`src/rtl/uart_stat_requester_if.sv`:
```
// Byte-level channel between the stats requester and the uart_top transmitter/receiver.
interface uart_stat_requester_if;
    logic [7:0] tx_data;
    logic       tx_valid;
    logic       tx_ready;
    logic [7:0] rx_data;
    logic       rx_valid;

    modport master (
        output tx_data,
        output tx_valid,
        input  tx_ready,
        input  rx_data,
        input  rx_valid
    );

    modport slave (
        input  tx_data,
        input  tx_valid,
        output tx_ready,
        output rx_data,
        output rx_valid
    );
endinterface

```
`src/rtl/uart_stat_requester.sv`:
```
// Host-side requester for the UART statistics protocol: sends one command byte and
// collects a 2-byte big-endian reply, with a per-byte timeout and a stray-byte counter.
module uart_stat_requester #(
    parameter int unsigned TIMEOUT_CYCLES = 270000,
    parameter int unsigned TMR_W          = 20
) (
    input  logic                          clk,
    input  logic                          rst,
    input  logic                          req_start,
    input  logic [7:0]                    req_cmd,
    uart_stat_requester_if.master         uart,
    output logic                          busy,
    output logic [15:0]                   resp_data,
    output logic                          resp_valid,
    output logic                          resp_timeout,
    output logic [7:0]                    stray_count
);

    localparam int unsigned BYTE_W = 8;

    typedef enum logic [1:0] {
        IDLE    = 2'd0,
        SEND    = 2'd1,
        WAIT_HI = 2'd2,
        WAIT_LO = 2'd3
    } state_t;

    state_t            state;
    logic [TMR_W-1:0]  timer;
    logic [BYTE_W-1:0] hi_byte;
    logic [BYTE_W-1:0] tx_data_q;
    logic              tx_valid_q;
    logic              expired_c;
    logic              stray_c;

    assign uart.tx_data  = tx_data_q;
    assign uart.tx_valid = tx_valid_q;

    // Last permitted cycle of the reply window for the current byte.
    assign expired_c = (timer == TMR_W'(TIMEOUT_CYCLES - 1));
    assign stray_c   = uart.rx_valid && ((state == IDLE) || (state == SEND));

    always_ff @(posedge clk) begin
        if (rst) begin
            state        <= IDLE;
            timer        <= '0;
            hi_byte      <= '0;
            tx_data_q    <= '0;
            tx_valid_q   <= 1'b0;
            busy         <= 1'b0;
            resp_data    <= '0;
            resp_valid   <= 1'b0;
            resp_timeout <= 1'b0;
            stray_count  <= '0;
        end else begin
            resp_valid   <= 1'b0;
            resp_timeout <= 1'b0;

            // Bytes nobody asked for are dropped but counted, saturating.
            if (stray_c && (stray_count != 8'hFF)) begin
                stray_count <= stray_count + 8'd1;
            end

            case (state)
                IDLE: begin
                    if (req_start) begin
                        tx_data_q  <= req_cmd;
                        tx_valid_q <= 1'b1;
                        busy       <= 1'b1;
                        state      <= SEND;
                    end
                end

                SEND: begin
                    if (uart.tx_ready) begin
                        tx_valid_q <= 1'b0;
                        timer      <= '0;
                        state      <= WAIT_HI;
                    end
                end

                WAIT_HI: begin
                    if (uart.rx_valid) begin
                        hi_byte <= uart.rx_data;
                        timer   <= '0;
                        state   <= WAIT_LO;
                    end else if (expired_c) begin
                        resp_timeout <= 1'b1;
                        busy         <= 1'b0;
                        timer        <= '0;
                        state        <= IDLE;
                    end else begin
                        timer <= timer + TMR_W'(1);
                    end
                end

                WAIT_LO: begin
                    if (uart.rx_valid) begin
                        resp_data  <= {hi_byte, uart.rx_data};
                        resp_valid <= 1'b1;
                        busy       <= 1'b0;
                        timer      <= '0;
                        state      <= IDLE;
                    end else if (expired_c) begin
                        resp_timeout <= 1'b1;
                        busy         <= 1'b0;
                        timer        <= '0;
                        state        <= IDLE;
                    end else begin
                        timer <= timer + TMR_W'(1);
                    end
                end

                default: state <= IDLE;
            endcase
        end
    end

endmodule

```
`src/flat_wrapper.sv`:
```
// flat-port wrapper written by rule: the top's interface ports become plain ports
module uart_stat_requester_flat 
#(
    parameter int unsigned TIMEOUT_CYCLES = 270000,
    parameter int unsigned TMR_W          = 20
)
  (clk, rst, req_start, req_cmd, busy, resp_data, resp_valid, resp_timeout, stray_count, uart_tx_data, uart_tx_valid, uart_tx_ready, uart_rx_data, uart_rx_valid);
  uart_stat_requester_if uart_i ();
  input  logic clk;
  input  logic rst;
  input  logic req_start;
  input  logic [7:0] req_cmd;
  output logic busy;
  output logic [15:0] resp_data;
  output logic resp_valid;
  output logic resp_timeout;
  output logic [7:0] stray_count;
  output wire logic [$bits(uart_i.tx_data)-1:0] uart_tx_data;
  output wire logic [$bits(uart_i.tx_valid)-1:0] uart_tx_valid;
  input wire logic [$bits(uart_i.tx_ready)-1:0] uart_tx_ready;
  input wire logic [$bits(uart_i.rx_data)-1:0] uart_rx_data;
  input wire logic [$bits(uart_i.rx_valid)-1:0] uart_rx_valid;
  assign uart_tx_data = uart_i.tx_data;
  assign uart_tx_valid = uart_i.tx_valid;
  assign uart_i.tx_ready = uart_tx_ready;
  assign uart_i.rx_data = uart_rx_data;
  assign uart_i.rx_valid = uart_rx_valid;
  uart_stat_requester #(.TIMEOUT_CYCLES(TIMEOUT_CYCLES), .TMR_W(TMR_W)) u_core (.clk(clk), .rst(rst), .req_start(req_start), .req_cmd(req_cmd), .uart(uart_i), .busy(busy), .resp_data(resp_data), .resp_valid(resp_valid), .resp_timeout(resp_timeout), .stray_count(stray_count));
endmodule
```
`config.mk`:
```
export PLATFORM = asap7
export DESIGN_NAME = uart_stat_requester_flat
export DESIGN_NICKNAME = d
export VERILOG_FILES = /design/src/rtl/uart_stat_requester_if.sv /design/src/rtl/uart_stat_requester.sv /design/src/flat_wrapper.sv
export SDC_FILE = /design/constraint.sdc
export NUM_CORES = 1
export LEC_CHECK = 0
export ABC_CLOCK_PERIOD_IN_PS = 400
export BUFFER_PORTS_ARGS = -buffer_cell BUFx2_ASAP7_75t_R
export CAP_MARGIN = 20
export CORE_UTILIZATION = 51
export CORNER = WC
export CTS_CLUSTER_DIAMETER = 50
export DETAILED_ROUTE_END_ITERATION = 6
export GPL_ROUTABILITY_DRIVEN = 0
export PLACE_DENSITY = 0.82
export SYNTH_ARGS = -nofsm -noshare
export SYNTH_HDL_FRONTEND = slang
export SYNTH_SLANG_ARGS = --single-unit
```
`constraint.sdc`:
```
# times in ps, capacitances in fF
create_clock -name clk -period 400 [get_ports clk]
set_clock_uncertainty 15 [all_clocks]
set_input_delay 20 -clock clk [delete_from_list [all_inputs] [get_ports clk]]
set_output_delay 20 -clock clk [all_outputs]
set_load 3 [all_outputs]
```
* Yosys cells after proc, flatten, opt, wreduce, memory -nomap -nowiden *
Cells that the tools add are included.

cells by class
  $add $sub $neg = 2
  bitwise gates (word level) = 2
  reduce and logical (&&, ||, !) cells = 17
  multiplexer cells = 19
  equality and inequality tests = 8

operators by type and width
  operator                 count
  $mux W20                 3
  $pmux W20 S2             1
  $add A20 B1 Y20 const B  1
  $eq A20 B19 Y1 const B   1
  $mux W2                  5
  $reduce_and A2 Y1        5
  $add A8 B1 Y8 const B    1
  $ne A8 B8 Y1 const B     1
  $pmux W2 S4              1
  $mux W1                  7
  $ne A2 B2 Y1 const B     3
  $reduce_and A3 Y1        2
  $eq A2 B2 Y1 const B     2
  $reduce_bool A2 Y1       2
  $reduce_or A2 Y1         2
  $pmux W1 S3              1
  $reduce_bool A3 Y1       1
  $reduce_or A3 Y1         1
  $eq A2 B1 Y1 const B     1
  $logic_and A1 B1 Y1      2
  $logic_not A2 Y1         1
  $not A1 Y1               2
  $pmux W1 S2              1
  $logic_or A1 B1 Y1       1

storage, ports and cells
  bits of input ports = 21
  output and inout port bits = 36
  register bits = 66
  word-level logic and storage cells = 58

* Longest topological paths before layout *
Gate-level depths: netlist of the first run.

  depth in word-level cells = 4
  mapped depth = 7
  mapped depth without buffers = 5

* Worst setup path before layout of the first run *
OpenSTA, ideal clock, no wires.

  path kind = reg2reg
  start = register u_core.timer[7]
  end = register u_core.timer[13]
  path buffers = 1
  slack = -28.7 ps
  stages on the path, launching flop included = 7
  arrival = 386.2 ps
  library setup time = 27.6 ps
  path through = DFFHQNx1 -> OR5x1 -> OR2x2 -> OR4x1 -> OAI21x1 -> OA211x2 -> BUFx2

on the way
  word-level cells in the longest chain between the ends = 4

ends and longest elaborated chain
  item                                                      line                                                                              RTL
  start: declaration                                        uart_stat_requester.sv:29                                                         logic [TMR_W-1:0] timer;
  start signal: assignment                                  uart_stat_requester.sv:93                                                         timer <= timer + TMR_W'(1);
  start signal: assignment                                  uart_stat_requester.sv:110                                                        timer <= timer + TMR_W'(1);
  $add A20 B1 Y20 / $eq A20 B19 Y1 (equally long branches)  uart_stat_requester.sv:93, uart_stat_requester.sv:110, uart_stat_requester.sv:40
  $mux W20 (*)                                              uart_stat_requester.sv:87, uart_stat_requester.sv:104
  $mux W20 (*)                                              uart_stat_requester.sv:83                                                         if (uart.rx_valid) begin
  $pmux W20 S2 (*)                                          uart_stat_requester.sv:64                                                         case (state)

Every way passes the cells marked *; elsewhere a longest branch is shown, timed or not.
A chain may end at the register's enable or synchronous reset.

* Worst setup path after layout of the first run *
  start = register u_core.timer[8]
  end = register u_core.timer[16]

The elaborated chain is that of the path after synthesis.

==> results by group, run 1 <==
Run status
  – Status: complete, but fails checks
  – Failing checks: negative setup slack

Finish
  – Share of cells above drive strength 1: roughly 54%
  – Design Area, Final: ~57 µm²
  – Antenna Cells: 0
  – Register area: 19.2 µm²
  – Nets: just under 500
  – Area growth syn-to-layout: 26.5%
  – Area of the multi-input gates: a little under 20 µm²
  – Final core occ: about two thirds
  – Fillers: ~370

Clock network
  – Clock Latency Late Sink: 96 ps
  – CTS Sinks: 66
  – Root buffer cell: BUFx2
  – Num CTS Buffers: 9
  – CTS clk-pin slew, worst paths: roughly 54 ps
  – H-tree depth: 3
  – CTS tree: done
  – Maximum root-to-sink buffer count: 2

Critical path
  – FF-to-FF Start: u_core.timer[8]
  – Worst setup EP type: register
  – Worst Path Max Fanout: 5
  – Startpoint Class: register
  – Capturing point of the worst reg2reg path: u_core.timer[16]
  – CP required: 457 ps
  – Setup crit start: u_core.timer[8]
  – CP max stage delay: 90 ps
  – Crit-path cells: OR5x1, OR2x2, OR3x2, OR3x1, AOI211x1
  – R2R cell count: 5
  – Critical path's slowest cell: DFFHQNx1
  – WS Path Type: reg2reg
  – Critical Path AT: 464 ps
  – FF-to-FF setup slack: -6 ps

Timing
  – RSZ-0062 raised after global routing: yes
  – Slew Viols, Final: 0
  – Hold_ws: roughly 8.4 ps
  – Final hold vios: 0
  – Post-route setup slack: -6.40 ps
  – Minimum clock period: 406 ps
  – Worst-Margin Slew: around 180 ps
  – Relative slew slack: a little over two fifths
  – Fin crit share: 102%
  – Final setup vio count: 3
  – Maximum clock frequency: about 2500 MHz

Logic synthesis
  – Syn Area/Cell: ~0.13 µm²
  – Netlist cell types: 24
  – Cells after synthesis: approximately 360
  – YS warnings: 1
  – Mapped cell area: about 45 µm²
  – Net Count, Synth: ~380
  – Register area share after synthesis: about 43%
  – Flop and latch count out of synthesis: 66

Floorplanning
  – Ports: 57
  – Die H: between 10 and 15 µm
  – CORE AREA: between 80 and 90 µm²
  – Die span in x: 11.4 µm
  – Initial Util: between 50% and 60%
  – Die area: around 130 µm²
  – Rows: 34

Drt
  – Residual DRC count: 0
  – DRT iter0 DRCs: between 100 and 150
  – WL final: ~870 µm
  – DRT antenna net count: 0
  – Drt pass-1 iters: 3
  – Drt via density: around 6.3
  – Via count: about 3500
  – WL/cell: between 1.5 and 2 µm

GRT
  – Total gr overflow: 0
  – First-pass GRT wire length: ~1400 µm
  – Largest net degree at the start of global routing: 43
  – Number of global-route vias before repair: ~3300
  – GRT Resource Usage Total: approximately 8.2%

Place
  – Final HPWL from detailed placement: approximately 570 µm
  – Placed Area: roughly 50 µm²
  – Buffers on Ports: 56

Hold path
  – Min-delay worst type: in2reg
  – Hold Path Origin: uart_rx_data[3]
  – Worst min-delay path endpoint: u_core.hi_byte[3]
  – Min-Delay Path Depth: 4

Power and ir drop
  – Cell Pwr Density: about 5600 nW/µm²
  – P_leak: 762 nW
  – Worst IR Drop VDD: 2.18 mV

Run
  – Max Cap Violations: 0
## critical path: cells and delay by family, from the launching register on
family	cells	cell delay (ps)
and+or+nand+nor	4	255
AOI/OAI and AO/OA	1	23
DFF	1	90
## through the flow
| step | TNS [ps] | setup WS (ps) | instances | power, W |
|---|---|---|---|---|
| 2_1_floorplan | -229 | -26.6 | 355 | 0.000204 |
| 3_3_place_gp | -5.57 | -5.57 | 466 | 0.000211 |
| 3_5_place_dp | -35.1 | -14.3 | 466 | 0.000212 |
| 4_1_cts | -19.9 | -8.66 | 538 | 0.000317 |
| 5_1_grt | -58.1 | -15.4 | 549 | 0.000327 |
| 6_report | -8.18 | -6.40 | 549 | 0.000318 |
## state kept, by name, indices dropped and copies added, names as in the netlist
signal	count
u_core.timer	20
u_core.resp_data	16
u_core.hi_byte	8
u_core.stray_count	8
u_core.uart.tx_data	8
u_core.state	2
u_core.busy	1
u_core.resp_timeout	1
u_core.resp_valid	1
u_core.uart.tx_valid	1
## what timing repair did
| action | 4_1_cts | 5_1_grt |
|---|---|---|
| setup buffers | 5 | 4 |
| gates cloned | 0 | 1 |
| hold endpoints to repair | 33 | 6 |
| endpoints found under the setup margin | 9 | 32 |
| pin swaps | 7 | 4 |
| resized for setup | 2 | 6 |
| hold buffers | 51 | 6 |
## kinds of logic (layout without fill, tap and decap cells)
| group | after synthesis | after routing | share of synthesized area (%) |
|---|---|---|---|
| xor+xnor | 7 | 7 | 2.51 |
| flops | 66 | 66 | 43.1 |
| compound gates | 69 | 70 | 17.6 |
| buf+inv | 101 | 226 | 13.5 |
| simple gates | 112 | 112 | 23.4 |
## worst max-delay path by stage
stage	cells after the start	end	slack, ps
floorplan	6	u_core.timer[13]	-27
global placement	5	u_core.timer[16]	-6
detailed placement	5	u_core.timer[16]	-14
CTS	5	u_core.timer[16]	-9
global route	5	u_core.timer[16]	-15
finish	5	u_core.timer[16]	-6
## metal layers
layer / share of wire, % / global-route usage (%) / vias up / wire length (µm)
M7: 0 / 0 / - / 0
M6: 0 / 0 / 0 / 0
M5: 3.8 / 2.98 / 0 / 33
M4: 11 / 2.71 / 38 / 95
M3: 51 / 17.3 / 207 / 440
M2: 34 / 16.6 / 1815 / 296
M1: - / - / 1398 / -
## Yosys cell counts (all sizes together)
cell type	number	area share (%)
OR2	15	2.9
OR4	12	2.7
NAND2	32	6.3
AND3	15	3.0
NOR2	6	1.2
INV	46	4.5
AOI211	2	0.78
OAI21	9	2.3
AND4	4	0.91
BUF	55	9.0
AOI21	6	1.6
AND2	8	1.6
OA21	5	1.1
OR5	5	1.3
AO21	8	1.6
OA211	39	10
XNOR2	4	1.4
NOR3	3	1.1
OR3	12	2.4
DFFHQN	66	43
XOR2	3	1.1
## report_power, final
group	internal (W)	switching (W)
logic	0.0000259	0.0000248
registers	0.000161	0.00000334
clock network	0.0000445	0.0000585
total	0.000231	0.0000867
## cell type report
cell class | instances | area share, %
Multi-Input combinational cell | 189 | 34.6
Sequential cell | 66 | 34.0
Timing Repair Buffer | 164 | 21.5
Inverter | 46 | 3.58
Tap cell | 68 | 3.51
Clock buffer | 11 | 2.06
Clock inverter | 5 | 0.748
## placed cells by master (no fill, tap or decap), drive strengths merged, types with 4 or more instances in the layout
cell / instances
NAND2: 32
OA21: 5
AND2: 8
OR3: 12
BUF: 175
INV: 51
DFFHQN: 66
OR5: 5
OA211: 39
XNOR2: 4
OR4: 12
AO21: 8
AND3: 15
AND4: 4
AOI21: 7
OAI21: 9
NOR2: 6
OR2: 15
Note: power is estimated with default switching activity, not from simulation.
==> inputs of run 2 (changes only) <==
SETUP_SLACK_MARGIN = 30.0   (was unset)
==> results by group, run 2 (synthesis gave the netlist of run 1 again) <==
Floorplanning
  – Die span in x: 11.4 µm (unchanged)
  – Die H: 11.4 µm (unchanged)
  – Ports: 57 (unchanged)
  – Rows: 34 (unchanged)
  – Die area: 129 µm² (unchanged)
  – CORE AREA: 85.3 µm² (unchanged)
  – Initial Util: 52.4% (unchanged)

Timing
  – Final hold vios: 0 (unchanged)
  – Fin crit share: 103% (+1.5 points)
  – RSZ-0062 raised after global routing: yes
  – Setup TNS: -40.5 ps (-32.3 ps)
  – Final setup vio count: 9 (+6)
  – Slew Viols, Final: 0 (unchanged)
  – Minimum clock period: 412 ps (+5.88 ps)
  – Maximum clock frequency: 2430 MHz (-1.4%)
  – Post-route setup slack: -12.3 ps (-5.88 ps)
  – Worst-Margin Slew: 115 ps (-67.3 ps)
  – Relative slew slack: 64.1% (+21 points)

Power and ir drop
  – Power Internal: 0.000264 W (+14%)
  – Clock power share: 38.0% (+5.7 points)
  – Sequential group share of total power: 47.3% (-4.3 points)
  – Net switching power: 0.0000823 W (-5.1%)
  – P_leak: 800 nW (+5.0%)
  – Sw frac: 23.7% (-3.5 points)
  – Worst IR Drop VDD: 2.46 mV (+12%)
  – Comb pwr share: 14.7% (-1.4 points)
  – Cell Pwr Density: 6000 nW/µm² (+6.6%)

Finish
  – Most frequent cells in the layout: BUFx2, DFFHQNx1, INVx1
  – Area growth syn-to-layout: 29.3%
  – Share of cells above drive strength 1: 54.7% (+0.62 points)
  – Nets: 497 (unchanged)
  – Fillers: 370 (-0.80%)
  – Biggest regs: u_core.timer (20), u_core.resp_data (16)
  – Max reg flops: 20 (unchanged)
  – Antenna Cells: 0 (unchanged)
  – Final core occ: 67.8% (+1.5 points)
  – Reg with most FFs: u_core.timer
  – Commonest non-fill, non-tap cell in the layout: BUFx2

Drt
  – WL/cell: 1.59 µm (+1.2%)
  – DRT iter0 DRCs: 105 (-10%)
  – Via count: 3460 (+0.058%)
  – Drt pass-1 iters: 3 (unchanged)
  – Residual DRC count: 0 (unchanged)
  – Drt via density: 6.30 (about the same)
  – WL final: 875 µm (+1.2%)
  – DRT antenna net count: 0 (unchanged)

Critical path
  – Worst Path Max Fanout: 4 (-1)
  – Setup crit start: u_core.timer[5]
  – CP required: 454 ps (-3 ps)
  – Worst setup EP type: register
  – Top delay family on crit path: simple AND/OR/NAND/NOR gates
  – WS Path Type: reg2reg
  – FF-to-FF Start: u_core.timer[5]
  – Critical Path AT: 467 ps (+3 ps)
  – Critical path's slowest cell: OR5x1
  – Crit-path cells: OR5x1, OR2x2, OR3x2, OR3x1, AOI211x1
  – CP bufs+invs: 0 (unchanged)
  – FF-to-FF setup slack: -12 ps (-6 ps)
  – Startpoint Class: register
  – CP max stage delay: 93 ps (+3 ps)

GRT
  – Largest net degree at the start of global routing: 40 (-7.0%)
  – GRT Resource Usage Total: 8.39% (+0.23 points)
  – Total gr overflow: 0 (unchanged)
  – First-pass GRT wire length: 1410 µm (+2.1%)
  – Number of global-route vias before repair: 3265 (-0.15%)

Clock network
  – CTS Sinks: 66 (unchanged)
  – Num CTS Buffers: 9 (unchanged)
  – CTS clk-pin slew, worst paths: 52 ps (-3 ps)
  – Maximum root-to-sink buffer count: 2 (unchanged)
  – CTS tree: done
  – Root buffer cell: BUFx2
  – H-tree depth: 3 (unchanged)
  – Clock Latency Late Sink: 95 ps (about the same)

Place
  – Buffers on Ports: 56 (unchanged)
  – Final HPWL from detailed placement: 554 µm (-2.0%)
  – Pre-CTS setup slack: -7.11 ps (+7.17 ps)

Hold path
  – Hold Path Origin: rst
  – Min-delay worst type: in2reg

Run status
  – Status: complete, but fails checks
  – Failing checks: negative setup slack

Run
  – Max Cap Violations: 0 (unchanged)
## run 2: path summary, 6_finish.rpt
| check | to | cells after the start |
|---|---|---|
| worst max register to register | u_core.timer[16] | 5 |
| worst min register to register | u_core.stray_count[7] | 1 |
| worst min-delay path | u_core.state[0] | 5 |
| worst max-delay path | u_core.timer[16] | 5 |
## run 2: worst min-delay path, cell delays in order
cell	delay [ps]
BUFx2	19
BUFx2	23
BUFx2	26
BUFx2	38
AOI21x1	16
## run 2: area by class of cell
class | count | area (µm²) | share of cell area (%)
clock buffers | 15 | 2.08 | 3.61
clock inverters | 1 | 0.0729 | 0.126
flip-flops and latches | 66 | 19.2 | 33.3
inverters | 46 | 2.03 | 3.51
well taps | 68 | 1.98 | 3.43
multi-input cells | 188 | 19.8 | 34.2
repair buffers | 165 | 12.6 | 21.8
## run 2: repair_timing
item / 4_1_cts / 5_1_grt
setup endpoints to repair: 25 / 36
pin swaps: 28 / 13
setup buffers: 16 / 4
hold buffers: 42 / 11
cloned: 0 / 0
resized for setup: 10 / 6
endpoints found under the hold margin: 35 / 11
## run 2: power by group through the flow
stage / combinational (W) / sequential, W / clock [W]
2_1_floorplan: 0.0000340 / 0.000171 / 0
3_3_place_gp: 0.0000402 / 0.000171 / 0
3_5_place_dp: 0.0000408 / 0.000171 / 0
4_1_cts: 0.0000483 / 0.000164 / 0.000133
5_1_grt: 0.0000533 / 0.000164 / 0.000138
6_report: 0.0000509 / 0.000164 / 0.000132
## run 2: layer usage
layer	up-vias	track usage (%)	wire length [µm]
M5	0	2.68	33
M4	35	3.10	81
M1	1396	-	-
M2	1836	17.9	330
M6	0	0	0
M7	-	0	0
M3	193	17.2	430
## run 2: stage by stage
| step | total power [W] | hold WS (ps) | instances | area, µm² |
|---|---|---|---|---|
| 2_1_floorplan | 0.000205 | 23.4 | 355 | 45.4 |
| 3_3_place_gp | 0.000211 | 43.2 | 460 | 49.6 |
| 3_5_place_dp | 0.000212 | 43.7 | 460 | 49.6 |
| 4_1_cts | 0.000345 | 1.42 | 534 | 56.5 |
| 5_1_grt | 0.000356 | 0.219 | 549 | 57.8 |
| 6_report | 0.000347 | 7.30 | 549 | 57.8 |
==> inputs of run 3 (changes only) <==
CORE_ASPECT_RATIO = 0.7   (was unset)
TNS_END_PERCENT = 20   (was unset)
==> results by group, run 3 (synthesis gave the netlist of run 1 again) <==
Critical path
  – CP endpoint: u_core.timer[16]
  – Worst Path Max Fanout: 4 (unchanged)
  – CP required: 452 ps (-3 ps)
  – Critical Path AT: 460 ps (-7 ps)
  – WS Path Type: reg2reg
  – Worst setup EP type: register
  – Capturing point of the worst reg2reg path: u_core.timer[16]
  – FF-to-FF Start: u_core.timer[4]
  – FF-to-FF setup slack: -8 ps (+4 ps)
  – Startpoint Class: register
  – R2R cell count: 5 (unchanged)
  – Setup crit start: u_core.timer[4]

Clock network
  – CTS Sinks: 66 (unchanged)
  – CTS clk-pin slew, worst paths: 34 ps (-18 ps)
  – Maximum root-to-sink buffer count: 2 (unchanged)
  – Clock Latency Late Sink: 91 ps (-4 ps)
  – Root buffer cell: BUFx4
  – Num CTS Buffers: 9 (unchanged)
  – H-tree depth: 3 (unchanged)
  – CTS tree: done

Place
  – Buffers on Ports: 56 (unchanged)
  – Final HPWL from detailed placement: 570 µm (+2.8%)

Power and ir drop
  – Worst IR Drop VDD: 3.43 mV (+40%)
  – Net switching power: 0.0000824 W (+0.15%)
  – Clock power share: 40.1% (+2.1 points)
  – P_leak: 747 nW (-6.7%)
  – Comb pwr share: 13.2% (-1.5 points)
  – Power Internal: 0.000270 W (+2.5%)
  – Sequential group share of total power: 46.6% (-0.7 points)
  – Cell Pwr Density: 6440 nW/µm² (+7.3%)
  – Total power: 0.000353 W (+1.9%)
  – Sw frac: 23.3% (-0.41 points)

Timing
  – Slew Viols, Final: 0 (unchanged)
  – Maximum clock frequency: 2450 MHz (+1.1%)
  – Minimum clock period: 408 ps (-4.46 ps)
  – Relative slew slack: 44.2% (-20 points)
  – RSZ-0062 raised after global routing: yes
  – Worst-Margin Slew: 179 ps (+63.9 ps)
  – Post-route setup slack: -7.81 ps (+4.46 ps)
  – Final hold vios: 0 (unchanged)
  – Fin crit share: 102% (-1.1 points)
  – Final setup vio count: 4 (-5)

Floorplanning
  – Initial Util: 53.2% (+0.73 points)
  – Ports: 57 (unchanged)
  – Die area: 130 µm² (+0.47%)
  – Rows: 28 (-18%)
  – Die span in x: 13.2 µm (+16%)
  – Die H: 9.83 µm (-13%)
  – CORE AREA: 84.1 µm² (-1.4%)

Finish
  – Area growth syn-to-layout: 22.8%
  – Biggest regs: u_core.timer (20), u_core.resp_data (16)
  – Max reg flops: 20 (unchanged)
  – Commonest non-fill, non-tap cell in the layout: BUFx2
  – Reg with most FFs: u_core.timer
  – Fillers: 409 (+11%)
  – Share of cells above drive strength 1: 50.9% (-3.8 points)
  – Antenna Cells: 0 (unchanged)
  – Area of the multi-input gates: 19.7 µm² (-0.52%)
  – Final core occ: 65.3% (-2.5 points)
  – Nets: 466 (-6.2%)
  – Register area: 19.2 µm² (unchanged)
  – Most frequent cells in the layout: BUFx2, DFFHQNx1, INVx1

Drt
  – Residual DRC count: 0 (unchanged)
  – DRT iter0 DRCs: 59 (-44%)
  – Drt pass-1 iters: 4 (+1)
  – WL final: 843 µm (-3.7%)
  – WL/cell: 1.67 µm (+4.5%)
  – Drt via density: 6.41 (+1.7%)
  – DRT antenna net count: 0 (unchanged)
  – Via count: 3243 (-6.3%)

GRT
  – Largest net degree at the start of global routing: 43 (+7.5%)
  – GRT Resource Usage Total: 8.18% (-0.21 points)
  – Total gr overflow: 0 (unchanged)
  – Number of global-route vias before repair: 3053 (-6.5%)
  – First-pass GRT wire length: 1380 µm (-2.2%)

Run status
  – Status: complete, but fails checks
  – Failing checks: negative setup slack

Hold path
  – Min-Delay Path Depth: 5 (unchanged)
  – Min-delay worst type: in2reg

Run
  – Max Cap Violations: 0 (unchanged)
==> run 3: cell types whose count changed in the layout (fill, tap and decap cells not counted), moves of 2 or more <==
cell / previous run / this run
BUFx2: 159 / 125
BUFx4: 0 / 9
BUFx3: 10 / 5
BUFx6f: 5 / 2
AND2x2: 6 / 8
AND2x4: 2 / 0
BUFx10: 2 / 4
NOR2x1: 4 / 6
NOR2x2: 2 / 0
==> run 3: worst max-delay path, cell delays in order, from the launching register on <==
cell	delay, ps
DFFHQNx1	84
OR5x1	94
OR2x2	50
OR3x2	63
OR3x1	53
AOI211x1	24
==> run 3: power by group through the flow <==
stage          sequential (W)  combinational (W)  clock [W]
2_1_floorplan        0.000171          0.0000328          0
3_3_place_gp         0.000171          0.0000396          0
3_5_place_dp         0.000171          0.0000399          0
4_1_cts              0.000165          0.0000464   0.000142
5_1_grt              0.000165          0.0000490   0.000147
6_report             0.000165          0.0000468   0.000142
==> run 3: per-stage QoR <==
step / setup TNS [ps] / std cells / instance area, µm² / setup slack, ps / hold slack [ps]
after floorplan: -233 / 355 / 45.2 / -26.6 / 23.3
after global placement: -48.8 / 445 / 49.0 / -12.2 / 44.8
after detailed placement: -90.8 / 445 / 49.0 / -18.7 / 45.1
after CTS: -4.50 / 504 / 54.6 / -4.50 / 4.44
after global routing: -42.6 / 506 / 54.9 / -14.9 / 2.99
final: -13.2 / 506 / 54.9 / -7.81 / 6.16
==> run 3: area by class of cell <==
| class | count | area share, % |
|---|---|---|
| clock inverters | 1 | 0.133 |
| repair buffers | 133 | 18.2 |
| multi-input cells | 189 | 35.8 |
| flip-flops and latches | 66 | 35.1 |
| inverters | 46 | 3.69 |
| well taps | 56 | 2.97 |
| clock buffers | 15 | 4.09 |
==> run 3: how the worst min path moves through the flow <==
stage                        from               endpoint  slack, ps
finish              uart_tx_ready        u_core.state[1]          6
global route        uart_tx_ready        u_core.state[1]          3
CTS                 uart_tx_ready        u_core.state[1]          4
detailed placement            rst        u_core.state[1]         45
global placement              rst  u_core.stray_count[7]         45
floorplan           uart_rx_valid       u_core.timer[19]         23
==> run 3: timing repair <==
action | 4_1_cts | 5_1_grt
gates cloned | 1 | 0
hold endpoints to repair | 32 | 0
pin swaps | 13 | 20
hold buffers | 40 | 0
setup buffers | 2 | 2
resized for setup | 6 | 3
setup endpoints to repair | 22 | 33
==> run 3: routing by layer <==
metal / global-route usage [%] / share of wire (%) / wire [µm] / vias to the layer above
M1: - / - / - / 1336
M2: 18.9 / 40 / 338 / 1656
M3: 14.5 / 44 / 370 / 203
M4: 3.60 / 11 / 93 / 46
M5: 3.44 / 4.7 / 40 / 2
M6: 0 / 0 / 0 / 0
M7: 0 / 0 / 0 / -
